[src/rtl/alu_multicycle.sv]
// alu_multicycle
// Registered ALU with a start/busy/done handshake. Logic, add, subtract and
// set-less-than complete one edge after start; the unsigned multiply is a
// shift-and-add loop that consumes one multiplier bit per clock.
//
// Ports:
//   clk          rising-edge clock
//   reset        asynchronous, active-high reset
//   start        operation request, ignored while busy
//   a, b         operands (WIDTH bits)
//   alu_control  opcode, sampled together with start
//   busy         high while a multiply is iterating
//   done         one-cycle pulse when result and flags have been updated
//   result       registered result, held until the next completion
//   zero         result == 0
//   carry        carry / no-borrow, or multiply upper-half nonzero
//   overflow     signed overflow for ADD/SUB
//   negative     result MSB
//
// WIDTH must be at least 4.
module alu_multicycle #(
  parameter int WIDTH = 32
) (
  input  logic             clk,
  input  logic             reset,
  input  logic             start,
  input  logic [WIDTH-1:0] a,
  input  logic [WIDTH-1:0] b,
  input  logic [2:0]       alu_control,
  output logic             busy,
  output logic             done,
  output logic [WIDTH-1:0] result,
  output logic             zero,
  output logic             carry,
  output logic             overflow,
  output logic             negative
);

  localparam int CW = $clog2(WIDTH);

  localparam logic [2:0] OP_AND = 3'b000;
  localparam logic [2:0] OP_OR  = 3'b001;
  localparam logic [2:0] OP_ADD = 3'b010;
  localparam logic [2:0] OP_MUL = 3'b011;
  localparam logic [2:0] OP_XOR = 3'b100;
  localparam logic [2:0] OP_NOR = 3'b101;
  localparam logic [2:0] OP_SUB = 3'b110;
  localparam logic [2:0] OP_SLT = 3'b111;

  typedef enum logic {
    IDLE,
    MUL_RUN
  } state_t;

  state_t state;
  state_t next_state;

  // Multiplier working registers: the multiplicand is held double-width so it
  // can be shifted left into the upper half as the multiplier is consumed.
  logic [2*WIDTH-1:0] mcand;
  logic [2*WIDTH-1:0] acc;
  logic [2*WIDTH-1:0] acc_next;
  logic [WIDTH-1:0]   mplier;
  logic [CW-1:0]      bit_cnt;

  // Single-cycle ALU outputs
  logic [WIDTH-1:0] b_mod;
  logic             cin;
  logic [WIDTH:0]   sum;
  logic [WIDTH-1:0] alu_result;
  logic             alu_carry;
  logic             alu_ovf;

  // Handshake decode
  logic accept_single;
  logic accept_mul;
  logic last_bit;
  logic mul_finish;

  // Completion load values
  logic             load;
  logic [WIDTH-1:0] new_result;
  logic             new_carry;
  logic             new_ovf;

  // State register: reset aborts any multiply in flight.
  always_ff @(posedge clk or posedge reset) begin
    if (reset) begin
      state <= IDLE;
    end else begin
      state <= next_state;
    end
  end

  // Next-state logic: only a multiply leaves IDLE, and it returns once the
  // last multiplier bit has been folded into the accumulator.
  always_comb begin
    next_state = state;
    case (state)
      IDLE: begin
        if (start && (alu_control == OP_MUL)) begin
          next_state = MUL_RUN;
        end
      end
      MUL_RUN: begin
        if (last_bit) begin
          next_state = IDLE;
        end
      end
      default: next_state = IDLE;
    endcase
  end

  // FSM outputs and handshake decode. start is only looked at in IDLE, which
  // is what makes a request during a multiply disappear without effect.
  always_comb begin
    busy          = (state == MUL_RUN);
    accept_single = (state == IDLE) && start && (alu_control != OP_MUL);
    accept_mul    = (state == IDLE) && start && (alu_control == OP_MUL);
    last_bit      = (bit_cnt == CW'(WIDTH - 1));
    mul_finish    = (state == MUL_RUN) && last_bit;
  end

  // Single-cycle ALU. SUB reuses the adder as a + ~b + 1 so the carry-out
  // directly means "no borrow"; overflow uses the inverted operand's sign.
  always_comb begin
    b_mod      = b;
    cin        = 1'b0;
    alu_result = '0;
    alu_carry  = 1'b0;
    alu_ovf    = 1'b0;
    if (alu_control == OP_SUB) begin
      b_mod = ~b;
      cin   = 1'b1;
    end
    sum = {1'b0, a} + {1'b0, b_mod} + {{WIDTH{1'b0}}, cin};
    case (alu_control)
      OP_AND: alu_result = a & b;
      OP_OR:  alu_result = a | b;
      OP_XOR: alu_result = a ^ b;
      OP_NOR: alu_result = ~(a | b);
      OP_ADD, OP_SUB: begin
        alu_result = sum[WIDTH-1:0];
        alu_carry  = sum[WIDTH];
        alu_ovf    = (a[WIDTH-1] == b_mod[WIDTH-1]) && (sum[WIDTH-1] != a[WIDTH-1]);
      end
      OP_SLT: alu_result = {{(WIDTH-1){1'b0}}, ($signed(a) < $signed(b))};
      default: alu_result = '0;
    endcase
  end

  // One shift-and-add step, and selection of what gets written on completion.
  // The final multiply step's sum is loaded directly so no extra cycle is spent.
  always_comb begin
    acc_next   = mplier[0] ? (acc + mcand) : acc;
    load       = accept_single || mul_finish;
    new_result = mul_finish ? acc_next[WIDTH-1:0] : alu_result;
    new_carry  = mul_finish ? (|acc_next[2*WIDTH-1:WIDTH]) : alu_carry;
    new_ovf    = mul_finish ? 1'b0 : alu_ovf;
  end

  // Multiplier datapath registers.
  always_ff @(posedge clk or posedge reset) begin
    if (reset) begin
      mcand   <= '0;
      mplier  <= '0;
      acc     <= '0;
      bit_cnt <= '0;
    end else if (accept_mul) begin
      mcand   <= {{WIDTH{1'b0}}, a};
      mplier  <= b;
      acc     <= '0;
      bit_cnt <= '0;
    end else if (state == MUL_RUN) begin
      acc     <= acc_next;
      mcand   <= mcand << 1;
      mplier  <= mplier >> 1;
      bit_cnt <= bit_cnt + CW'(1);
    end
  end

  // Result/flag registers: written only at a completion edge, so they hold
  // steady through a multiply. done is a single-cycle pulse per completion.
  always_ff @(posedge clk or posedge reset) begin
    if (reset) begin
      result   <= '0;
      zero     <= 1'b0;
      carry    <= 1'b0;
      overflow <= 1'b0;
      negative <= 1'b0;
      done     <= 1'b0;
    end else begin
      done <= load;
      if (load) begin
        result   <= new_result;
        zero     <= (new_result == '0);
        carry    <= new_carry;
        overflow <= new_ovf;
        negative <= new_result[WIDTH-1];
      end
    end
  end

endmodule

[config.mk]
export PLATFORM = ihp-sg13g2
export DESIGN_NAME = alu_multicycle
export DESIGN_NICKNAME = d
export VERILOG_FILES = /design/src/rtl/alu_multicycle.sv
export SDC_FILE = /design/constraint.sdc
export NUM_CORES = 1
export LEC_CHECK = 0
export BUFFER_PORTS_ARGS = -buffer_cell sg13g2_buf_4
export CAP_MARGIN = 20
export CORE_UTILIZATION = 40
export CTS_BUF_LIST = sg13g2_buf_8
export DETAILED_ROUTE_END_ITERATION = 10
export PLACE_DENSITY = 0.53
export SYNTH_ARGS = -nofsm -noshare
export SYNTH_HDL_FRONTEND = slang
export SYNTH_SLANG_ARGS = --single-unit
export TNS_END_PERCENT = 30
[constraint.sdc]
create_clock -name clk -period 6.27 [get_ports clk]
set_input_delay 1.254 -clock clk [delete_from_list [all_inputs] [get_ports clk]]
set_output_delay 1.254 -clock clk [all_outputs]
set_load 0.01 [all_outputs]
==> metrics.md, run 1 <==
| Metric | Value |
|---|---|
| Post-synth top area share | 28.0% |
| Routing usage on Metal3 | 15.9% |
| R2R Path Start | mcand[1]$_DFFE_PP0P_ |
| Cts repair resizes | 0 |
| All-layer global routing usage | 10.0% |
| Warnings from Yosys | 1 |
| Worst Path Required | 6.45 ns |
| Setup bufs post-CTS | 0 |
| Footprint of the multi-input gates | 0.0219 mm2 |
| Gate power share | 37.9% |
| Final nets | 2990 |
| Final setup fails | 0 |
| WS Path Type | in -> reg |
| Pint | 3800 uW |
| Fill cell count | 5648 |
| Post-Syn Area | 0.0353 mm2 |
| Area contributors post-synth | dfrbpq_1 28%, nand2_1 8.5%, o21ai_1 8.5% |
| Hold endpoint | mplier[25]$_DFFE_PP0P_ |
| Cell row count | 78 |
| Fin cells | 2924 |
| Buffers added on ports | 107 |
| Die width | 332 um |
| R2R setup slack | 1.65 ns |
| Drt wl/cell | 29.6 um |
| CTS tree | built |
| Largest net degree at the start of global routing | 9 |
| Dpl cells | 2887 |
| Initial antenna violation count | 0 |
| Metal4 usage | 0.916% |
| LEAKAGE | 3.31 uW |
| CTS Root Cell | buf_8 |
| Hold_sp | mplier[25]$_DFFE_PP0P_ |
| Net Sw Frac | 35.3% |
| Routed Antenna Nets | 0 |
| Clock Path Buffers | 3 |
| Fin Setup TNS | 0 ns |
| Number of vias per cell | 6.79 |
| Slew @ Worst Pin | 0.660 ns |
| Reg area | 0.00990 mm2 |
| Final slew viol count | 0 |
| Max-fanout violation count | 0 |
| Worst VDD drop | 0.00476 V |
| Via count | 19900 |
| Worst min path class | reg -> reg |
| GP Congestion | 0.537 |
| Maximum clock frequency | 192 MHz |
| RSZ-0062 raised after global routing | no |
| Metal2 track demand over resource | 24.2% |
| Synth Area per Inst | 12.2 um2 |
| Drt total wl | 86500 um |
| Fin crit period | 5.20 ns |
| # DRC | 0 |
| Final Hold Violating Endpoints | 0 |
| Top Usage Layer GRT | Metal2 |
| H-tree Lvls | 2 |
| Initial cell density of the core | 40.4% |
| First-pass GRT wire length | 133000 um |
| Worst reg2reg path depth | 18 |
| Critical-path maximum fanout | 8 |
| # diodes | 0 |
| Num CTS Buffers | 31 |
| Final Cycle Share | 82.9% |
| Switching power | 2080 uW |
| Post-CTS Hold Buffers | 0 |
| PD cells | 161 mW/mm2 |
| Worst-Skew Late Latency | 0.30 ns |
| Initial DRC Count | 1159 |
| Crit start category | input pin |
| Netlist cell types | 33 |
| Layout Utilization | 41.8% |
| Die Y | 332 um |
| Sequential-to-total area share from yosys stat | 28.0% |
| Core footprint | 0.0875 mm2 |
| Reg clk slew, reported paths | 0.03 ns |
| Hold Path Cell Cnt | 2 |
| Initial DRT Pass Iterations | 5 |
| FF-to-FF End | carry$_DFFE_PP0P_ |
| Die area | 0.110 mm2 |
| Syn Inst Count | 2904 |
| Syn nets | 2974 |
| Clock Skews | 0.0110 ns |
| CP Data Arrival Time | 5.38 ns |
| Fraction of layout cells with a size suffix above 1 | 5.23% |
| I/O Pins | 108 |
| Status | complete, no violations |
| Tapcell Cnt | 0 |
| Max cap viols | 0 |
| Detail Placement HPWL | 69800 um |
| Register bit count reported by yosys | 202 |
| Total congestion overflow | 0 |
| Clock power frac | 12.8% |
| Slew HR | 73.7% |
| Critical Path End Type | register |
| CTS Sinks | 202 |
| Area delta synth->final | 3.55% |
| Cell taking the most area after synthesis | dfrbpq_1 |
| Seq pwr share | 49.3% |
| Vias in the first global route | 19500 |
cells in the mapped netlist:
| cell | number |
|---|---|
| nand2_1 | 415 |
| buf_1 | 350 |
| o21ai_1 | 330 |
| nor2_1 | 212 |
| dfrbpq_1 | 202 |
| a21oi_1 | 201 |
| xnor2_1 | 149 |
| a22oi_1 | 123 |
| nor3_1 | 105 |
| inv_1 | 89 |
| a21o_1 | 84 |
| xor2_1 | 79 |
| and2_1 | 76 |
| a221oi_1 | 69 |
| nand3_1 | 51 |
| or2_1 | 50 |
| nand4_1 | 48 |
| nor4_1 | 46 |
| nand2b_1 | 45 |
| buf_2 | 33 |
| nor2b_1 | 32 |
| mux2_1 | 28 |
| or3_1 | 20 |
| nand3b_1 | 15 |
| and3_1 | 14 |
| or4_1 | 9 |
| buf_4 | 8 |
| and4_1 | 7 |
| a21oi_2 | 6 |
| buf_8 | 3 |
| nor4_2 | 3 |
| buf_16 | 1 |
| nor2b_2 | 1 |
placed cells by master, fill, tap and decap left out, drive strengths merged:
| cell | count |
|---|---|
| xnor2 | 149 |
| and3 | 14 |
| o21ai | 330 |
| nor4 | 49 |
| buf | 411 |
| dfrbpq | 202 |
| nor3 | 105 |
| or3 | 20 |
| nand2 | 415 |
| nand3 | 51 |
| a21oi | 207 |
| and2 | 76 |
| a22oi | 123 |
| or2 | 50 |
| xor2 | 79 |
| nor2b | 33 |
| a221oi | 69 |
| or4 | 9 |
| nand2b | 45 |
| inv | 93 |
| nand3b | 15 |
| nand4 | 48 |
| nor2 | 212 |
| mux2 | 28 |
| a21o | 84 |
| and4 | 7 |
critical path, cell delays in order:
cell      delay, ns
buf_4          0.08
nand3b_1       0.33
buf_2          0.21
buf_1          0.18
buf_1          0.20
buf_1          0.18
xnor2_1        0.13
nand2_1        0.05
nand3b_1       0.10
a221oi_1       0.31
nand3_1        0.21
or4_1          0.31
nand3_1        0.08
a221oi_1       0.15
o21ai_1        0.21
nand3_1        0.18
a22oi_1        0.26
a21oi_2        0.16
nor4_1         0.23
nor4_2         0.13
and2_1         0.10
nor4_2         0.19
mux2_1         0.14
metrics by stage:
| step | cell area, um2 | worst slack (ns) | power, uW | hold WS [ns] |
|---|---|---|---|---|
| 2_1_floorplan | 35300 | 1.38 | 4510 | 0.267 |
| 3_3_place_gp | 35800 | 0.916 | 5090 | 0.278 |
| 3_5_place_dp | 35800 | 0.843 | 5130 | 0.283 |
| 4_1_cts | 36600 | 1.18 | 5890 | 0.293 |
| 5_1_grt | 36600 | 0.819 | 6260 | 0.300 |
| 6_report | 36600 | 1.07 | 5880 | 0.292 |
layout make-up:
type	instances	area share, %
clock inverter	4	0.0694
sequential	202	27.0
timing repair buffer	378	9.62
multi-input combinational	2218	59.8
clock buffer	33	2.13
inverter	89	1.32
power by group through the flow:
| stage | clock network (uW) | registers (uW) | logic, uW |
|---|---|---|---|
| finish | 754 | 2900 | 2230 |
| global route | 816 | 2960 | 2480 |
| CTS | 764 | 2900 | 2220 |
| detailed placement | 0 | 2920 | 2210 |
| global placement | 0 | 2910 | 2180 |
| floorplan | 0 | 2600 | 1920 |
per-layer routing:
layer / share of wire (%) / routed length [um]
Metal4: 5.1 / 4390
Metal2: 51 / 43800
Metal5: 0.054 / 47
Metal3: 44 / 38300
how the worst max path moves through the flow:
| stage | startpoint | to | slack, ns | depth (start not counted) |
|---|---|---|---|---|
| 2_1_floorplan | reset | acc[0]$_DFFE_PP0P_ | 1.38 | 1 |
| 3_3_place_gp | alu_control[0] | result[31]$_DFFE_PP0P_ | 0.92 | 23 |
| 3_5_place_dp | alu_control[0] | result[31]$_DFFE_PP0P_ | 0.84 | 23 |
| 4_1_cts | alu_control[0] | result[31]$_DFFE_PP0P_ | 1.18 | 23 |
| 5_1_grt | alu_control[2] | result[31]$_DFFE_PP0P_ | 0.82 | 23 |
| 6_report | alu_control[2] | result[31]$_DFFE_PP0P_ | 1.07 | 23 |
flip-flops by register name (all words and copies together) (netlist names), 5 cells and up:
signal,count
acc,64
bit_cnt,5
mcand,64
result,32
mplier,32
cell families after synthesis:
logic type	after synthesis	synth area share, %
buffers and inverters	484	10.1
XOR/XNOR	228	9.36
flip-flops	202	28.0
multiplexers	28	1.44
AO/OA/AOI/OAI	813	23.5
AND/OR/NAND/NOR	1149	27.6
Note: power is estimated with default switching activity, not from simulation.
==> inputs of run 2 (changes only) <==
--- a/config.mk
+++ b/config.mk
@@ -5,12 +5,13 @@
 export SDC_FILE = /design/constraint.sdc
 export NUM_CORES = 1
 export LEC_CHECK = 0
+export ABC_AREA = 1
 export BUFFER_PORTS_ARGS = -buffer_cell sg13g2_buf_4
 export CAP_MARGIN = 20
 export CORE_UTILIZATION = 40
 export CTS_BUF_LIST = sg13g2_buf_8
 export DETAILED_ROUTE_END_ITERATION = 10
-export PLACE_DENSITY = 0.53
+export PLACE_DENSITY = 0.54
 export SYNTH_ARGS = -nofsm -noshare
 export SYNTH_HDL_FRONTEND = slang
 export SYNTH_SLANG_ARGS = --single-unit
==> constraint.sdc (replaced) <==
create_clock -name clk -period 4.9 [get_ports clk]
set_input_delay 0.98 -clock clk [delete_from_list [all_inputs] [get_ports clk]]
set_output_delay 0.98 -clock clk [all_outputs]
set_load 0.01 [all_outputs]
==> metrics.md, run 2 <==
| Metric | Value |
|---|---|
| Status | complete, no violations (unchanged) |
| Final Hold Violating Endpoints | 0 (unchanged) |
| Most instantiated cells after synthesis | 458 x nand2_1, 332 x inv_1, 294 x nor2_1 (was 415 x nand2_1, 350 x buf_1, 330 x o21ai_1) |
| Maximum clock frequency | 237 MHz |
| Initial DRC Count | 850 (was 1159) |
| WS Path Type | in -> reg (unchanged) |
| Num CTS Buffers | 31 (unchanged) |
| Die width | 306 um (was 332 um) |
| # DRC | 0 (unchanged) |
| Leading registers by flop count | acc x64, mcand x64 (unchanged) |
| Net Sw Frac | 35.5% (was 35.3%) |
| CTS Root Cell | buf_8 (unchanged) |
| Crit start category | input pin (unchanged) |
| Post-synth top area share | 33.7% (was 28.0%) |
| Cts repair resizes | 0 (unchanged) |
| Sequential-to-total area share from yosys stat | 33.7% (was 28.0%) |
| Worst VDD drop | 0.0145 V (was 0.00476 V) |
| Cell row count | 71 (was 78) |
| Final slew viol count | 0 (unchanged) |
| Clock Path Buffers | 3 (unchanged) |
| Drt wl/cell | 25.7 um (was 29.6 um) |
| Most common cell after layout, fill and taps aside | nand2_1 (unchanged) |
| Setup bufs post-CTS | 0 (unchanged) |
| Final total power | 7570 uW (was 5880 uW) |
| Total congestion overflow | 0 (unchanged) |
| Critical-path maximum fanout | 6 (was 8) |
| Area contributors post-synth | dfrbpq_1 34%, nand2_1 11%, o21ai_1 8.8% (was dfrbpq_1 28%, nand2_1 8.5%, o21ai_1 8.5%) |
| Syn Inst Count | 2455 (was 2904) |
| Slew @ Worst Pin | 0.732 ns (was 0.660 ns) |
| Clock power frac | 12.4% (was 12.8%) |
| Worst-Skew Late Latency | 0.29 ns (was 0.30 ns) |
| Vias in the first global route | 15900 (was 19500) |
| Number of vias per cell | 6.03 (was 6.79) |
| Core footprint | 0.0725 mm2 (was 0.0875 mm2) |
| CP Data Arrival Time | 4.38 ns (was 5.38 ns) |
| Max-fanout violation count | 0 (unchanged) |
| Initial DRT Pass Iterations | 5 (unchanged) |
| Via count | 15800 (was 19900) |
| RSZ-0062 raised after global routing | no (unchanged) |
| Clock Skews | 0.00927 ns (was 0.0110 ns) |
| Die area | 0.0935 mm2 (was 0.110 mm2) |
| Max cap viols | 0 (unchanged) |
| Critical Path End Type | register (unchanged) |
| Final nets | 2683 (was 2990) |
| Most frequent cells in the layout | 458 x nand2_1, 336 x inv_1, 294 x nor2_1 (was 415 x nand2_1, 330 x o21ai_1, 270 x buf_1) |
| Die Y | 306 um (was 332 um) |
| Highest-delay cell along the critical path | nand3_1 (was nand3b_1) |
| Switching power | 2690 uW (was 2080 uW) |
| Cell taking the most area after synthesis | dfrbpq_1 (unchanged) |
| Drt total wl | 67300 um (was 86500 um) |
| Netlist cell types | 36 (was 33) |
| # diodes | 0 (unchanged) |
| Buffers added on ports | 107 (unchanged) |
| GP Congestion | 0.507 (was 0.537) |
| Final setup fails | 0 (unchanged) |
| Tapcell Cnt | 0 (unchanged) |
| Pint | 4880 uW (was 3800 uW) |
| Seq pwr share | 47.0% (was 49.3%) |
| Post-Syn Area | 0.0293 mm2 (was 0.0353 mm2) |
| Fraction of layout cells with a size suffix above 1 | 8.79% (was 5.23%) |
| Register bit count reported by yosys | 202 (unchanged) |
| H-tree Lvls | 2 (unchanged) |
| CTS Sinks | 202 (unchanged) |
| Worst min path class | reg -> reg (unchanged) |
| Reg clk slew, reported paths | 0.03 ns (about the same) |
| Area delta synth->final | 6.55% (was 3.55%) |
| CTS tree | built (unchanged) |
| Final Cycle Share | 86.0% |
| I/O Pins | 108 (unchanged) |
| Routed Antenna Nets | 0 (unchanged) |
| Post-CTS Hold Buffers | 0 (unchanged) |
| Detail Placement HPWL | 55600 um (was 69800 um) |
| First-pass GRT wire length | 104000 um (was 133000 um) |
| Worst Path Required | 5.07 ns (was 6.45 ns) |
| All-layer global routing usage | 9.27% (was 10.0%) |
| Fin crit period | 4.22 ns |
| Most frequent CP cell | nand2_2 |
| Initial antenna violation count | 0 (unchanged) |
| Fin Setup TNS | 0 ns (unchanged) |
| Syn nets | 2525 (was 2974) |
| PD cells | 242 mW/mm2 (was 161 mW/mm2) |
| Initial cell density of the core | 40.5% (was 40.4%) |
| Fill cell count | 4693 (was 5648) |
| Slowest stage delay, CP | 0.33 ns (about the same) |
| Synth Area per Inst | 12.0 um2 (was 12.2 um2) |
| Most frequent cell after synthesis | nand2_1 (unchanged) |
| Largest net degree at the start of global routing | 9 (unchanged) |
| Main synth FF type | dfrbpq_1 (unchanged) |
| Warnings from Yosys | 1 (unchanged) |
| Gate power share | 40.6% (was 37.9%) |
| LEAKAGE | 2.69 uW (was 3.31 uW) |
| Slew HR | 70.8% (was 73.7%) |
-- run 2: cell count changes in the layout (fill, tap and decap cells not counted), sizes merged, moves of 76 or more --
cell	delta
nand2	+106
nor3	-76
a21o	-76
nor2	+83
inv	+255
buf	-120
-- run 2: logic make-up after synthesis --
| family | share of synthesized area (%) |
|---|---|
| mux | 1.68 |
| buf+inv | 11.7 |
| xor+xnor | 5.19 |
| simple gates | 29.0 |
| compound gates | 18.7 |
| flops | 33.7 |
-- run 2: power groups by stage --
| stage | registers [uW] | logic [uW] | clock network [uW] |
|---|---|---|---|
| after floorplan | 3500 | 2310 | 0 |
| after global placement | 3580 | 3050 | 0 |
| after detailed placement | 3590 | 3070 | 0 |
| after CTS | 3560 | 3090 | 951 |
| after global routing | 3620 | 3480 | 1010 |
| final | 3560 | 3070 | 939 |
-- run 2: metrics by stage --
stage	hold slack (ns)	setup slack [ns]	cell area (um2)	utilization [%]	instances
floorplan	0.268	0.288	29300	-	2455
global placement	0.281	0.492	30500	42.0	2580
detailed placement	0.283	0.469	30500	42.0	2580
CTS	0.294	0.777	31300	43.1	2618
global route	0.315	0.390	31300	43.1	2618
finish	0.291	0.684	31300	43.1	2618
-- run 2: final timing paths --
kind / slack (ns) / cells past startpoint / startpoint / to
worst max-delay path: 0.68 / 39 / alu_control[1] / zero$_DFFE_PP0P_
worst min-delay path: 0.29 / 2 / acc[63]$_DFFE_PP0P_ / acc[63]$_DFFE_PP0P_
worst max register to register: 1.02 / 29 / bit_cnt[0]$_DFFE_PP0P_ / zero$_DFFE_PP0P_
worst min register to register: 0.29 / 2 / acc[63]$_DFFE_PP0P_ / acc[63]$_DFFE_PP0P_
max in group asynchronous: 2.74 / 6 / reset / result[27]$_DFFE_PP0P_
min in group asynchronous: 1.07 / 2 / reset / acc[2]$_DFFE_PP0P_
-- run 2: cell type report --
class	instances	area [um2]	area share, %
Multi-Input combinational cell	1777	16000	51.2
Sequential cell	202	9900	31.7
Timing Repair Buffer	258	2650	8.47
Inverter	343	1900	6.08
Clock buffer	33	778	2.49
Clock inverter	5	29.0	0.0929
-- run 2: routing by layer --
layer,wire [um],share of wire [%],GRT usage [%]
Metal5,0,0,0
Metal4,1930,2.9,0.0182
Metal3,31500,47,15.8
Metal2,33900,50,21.8
-- run 2: critical path, delay by kind of cell --
kind	cells	cell delay, ns
compound gates	1	0.10
xor+xnor	2	0.28
buf+inv	1	0.10
simple gates	35	2.93
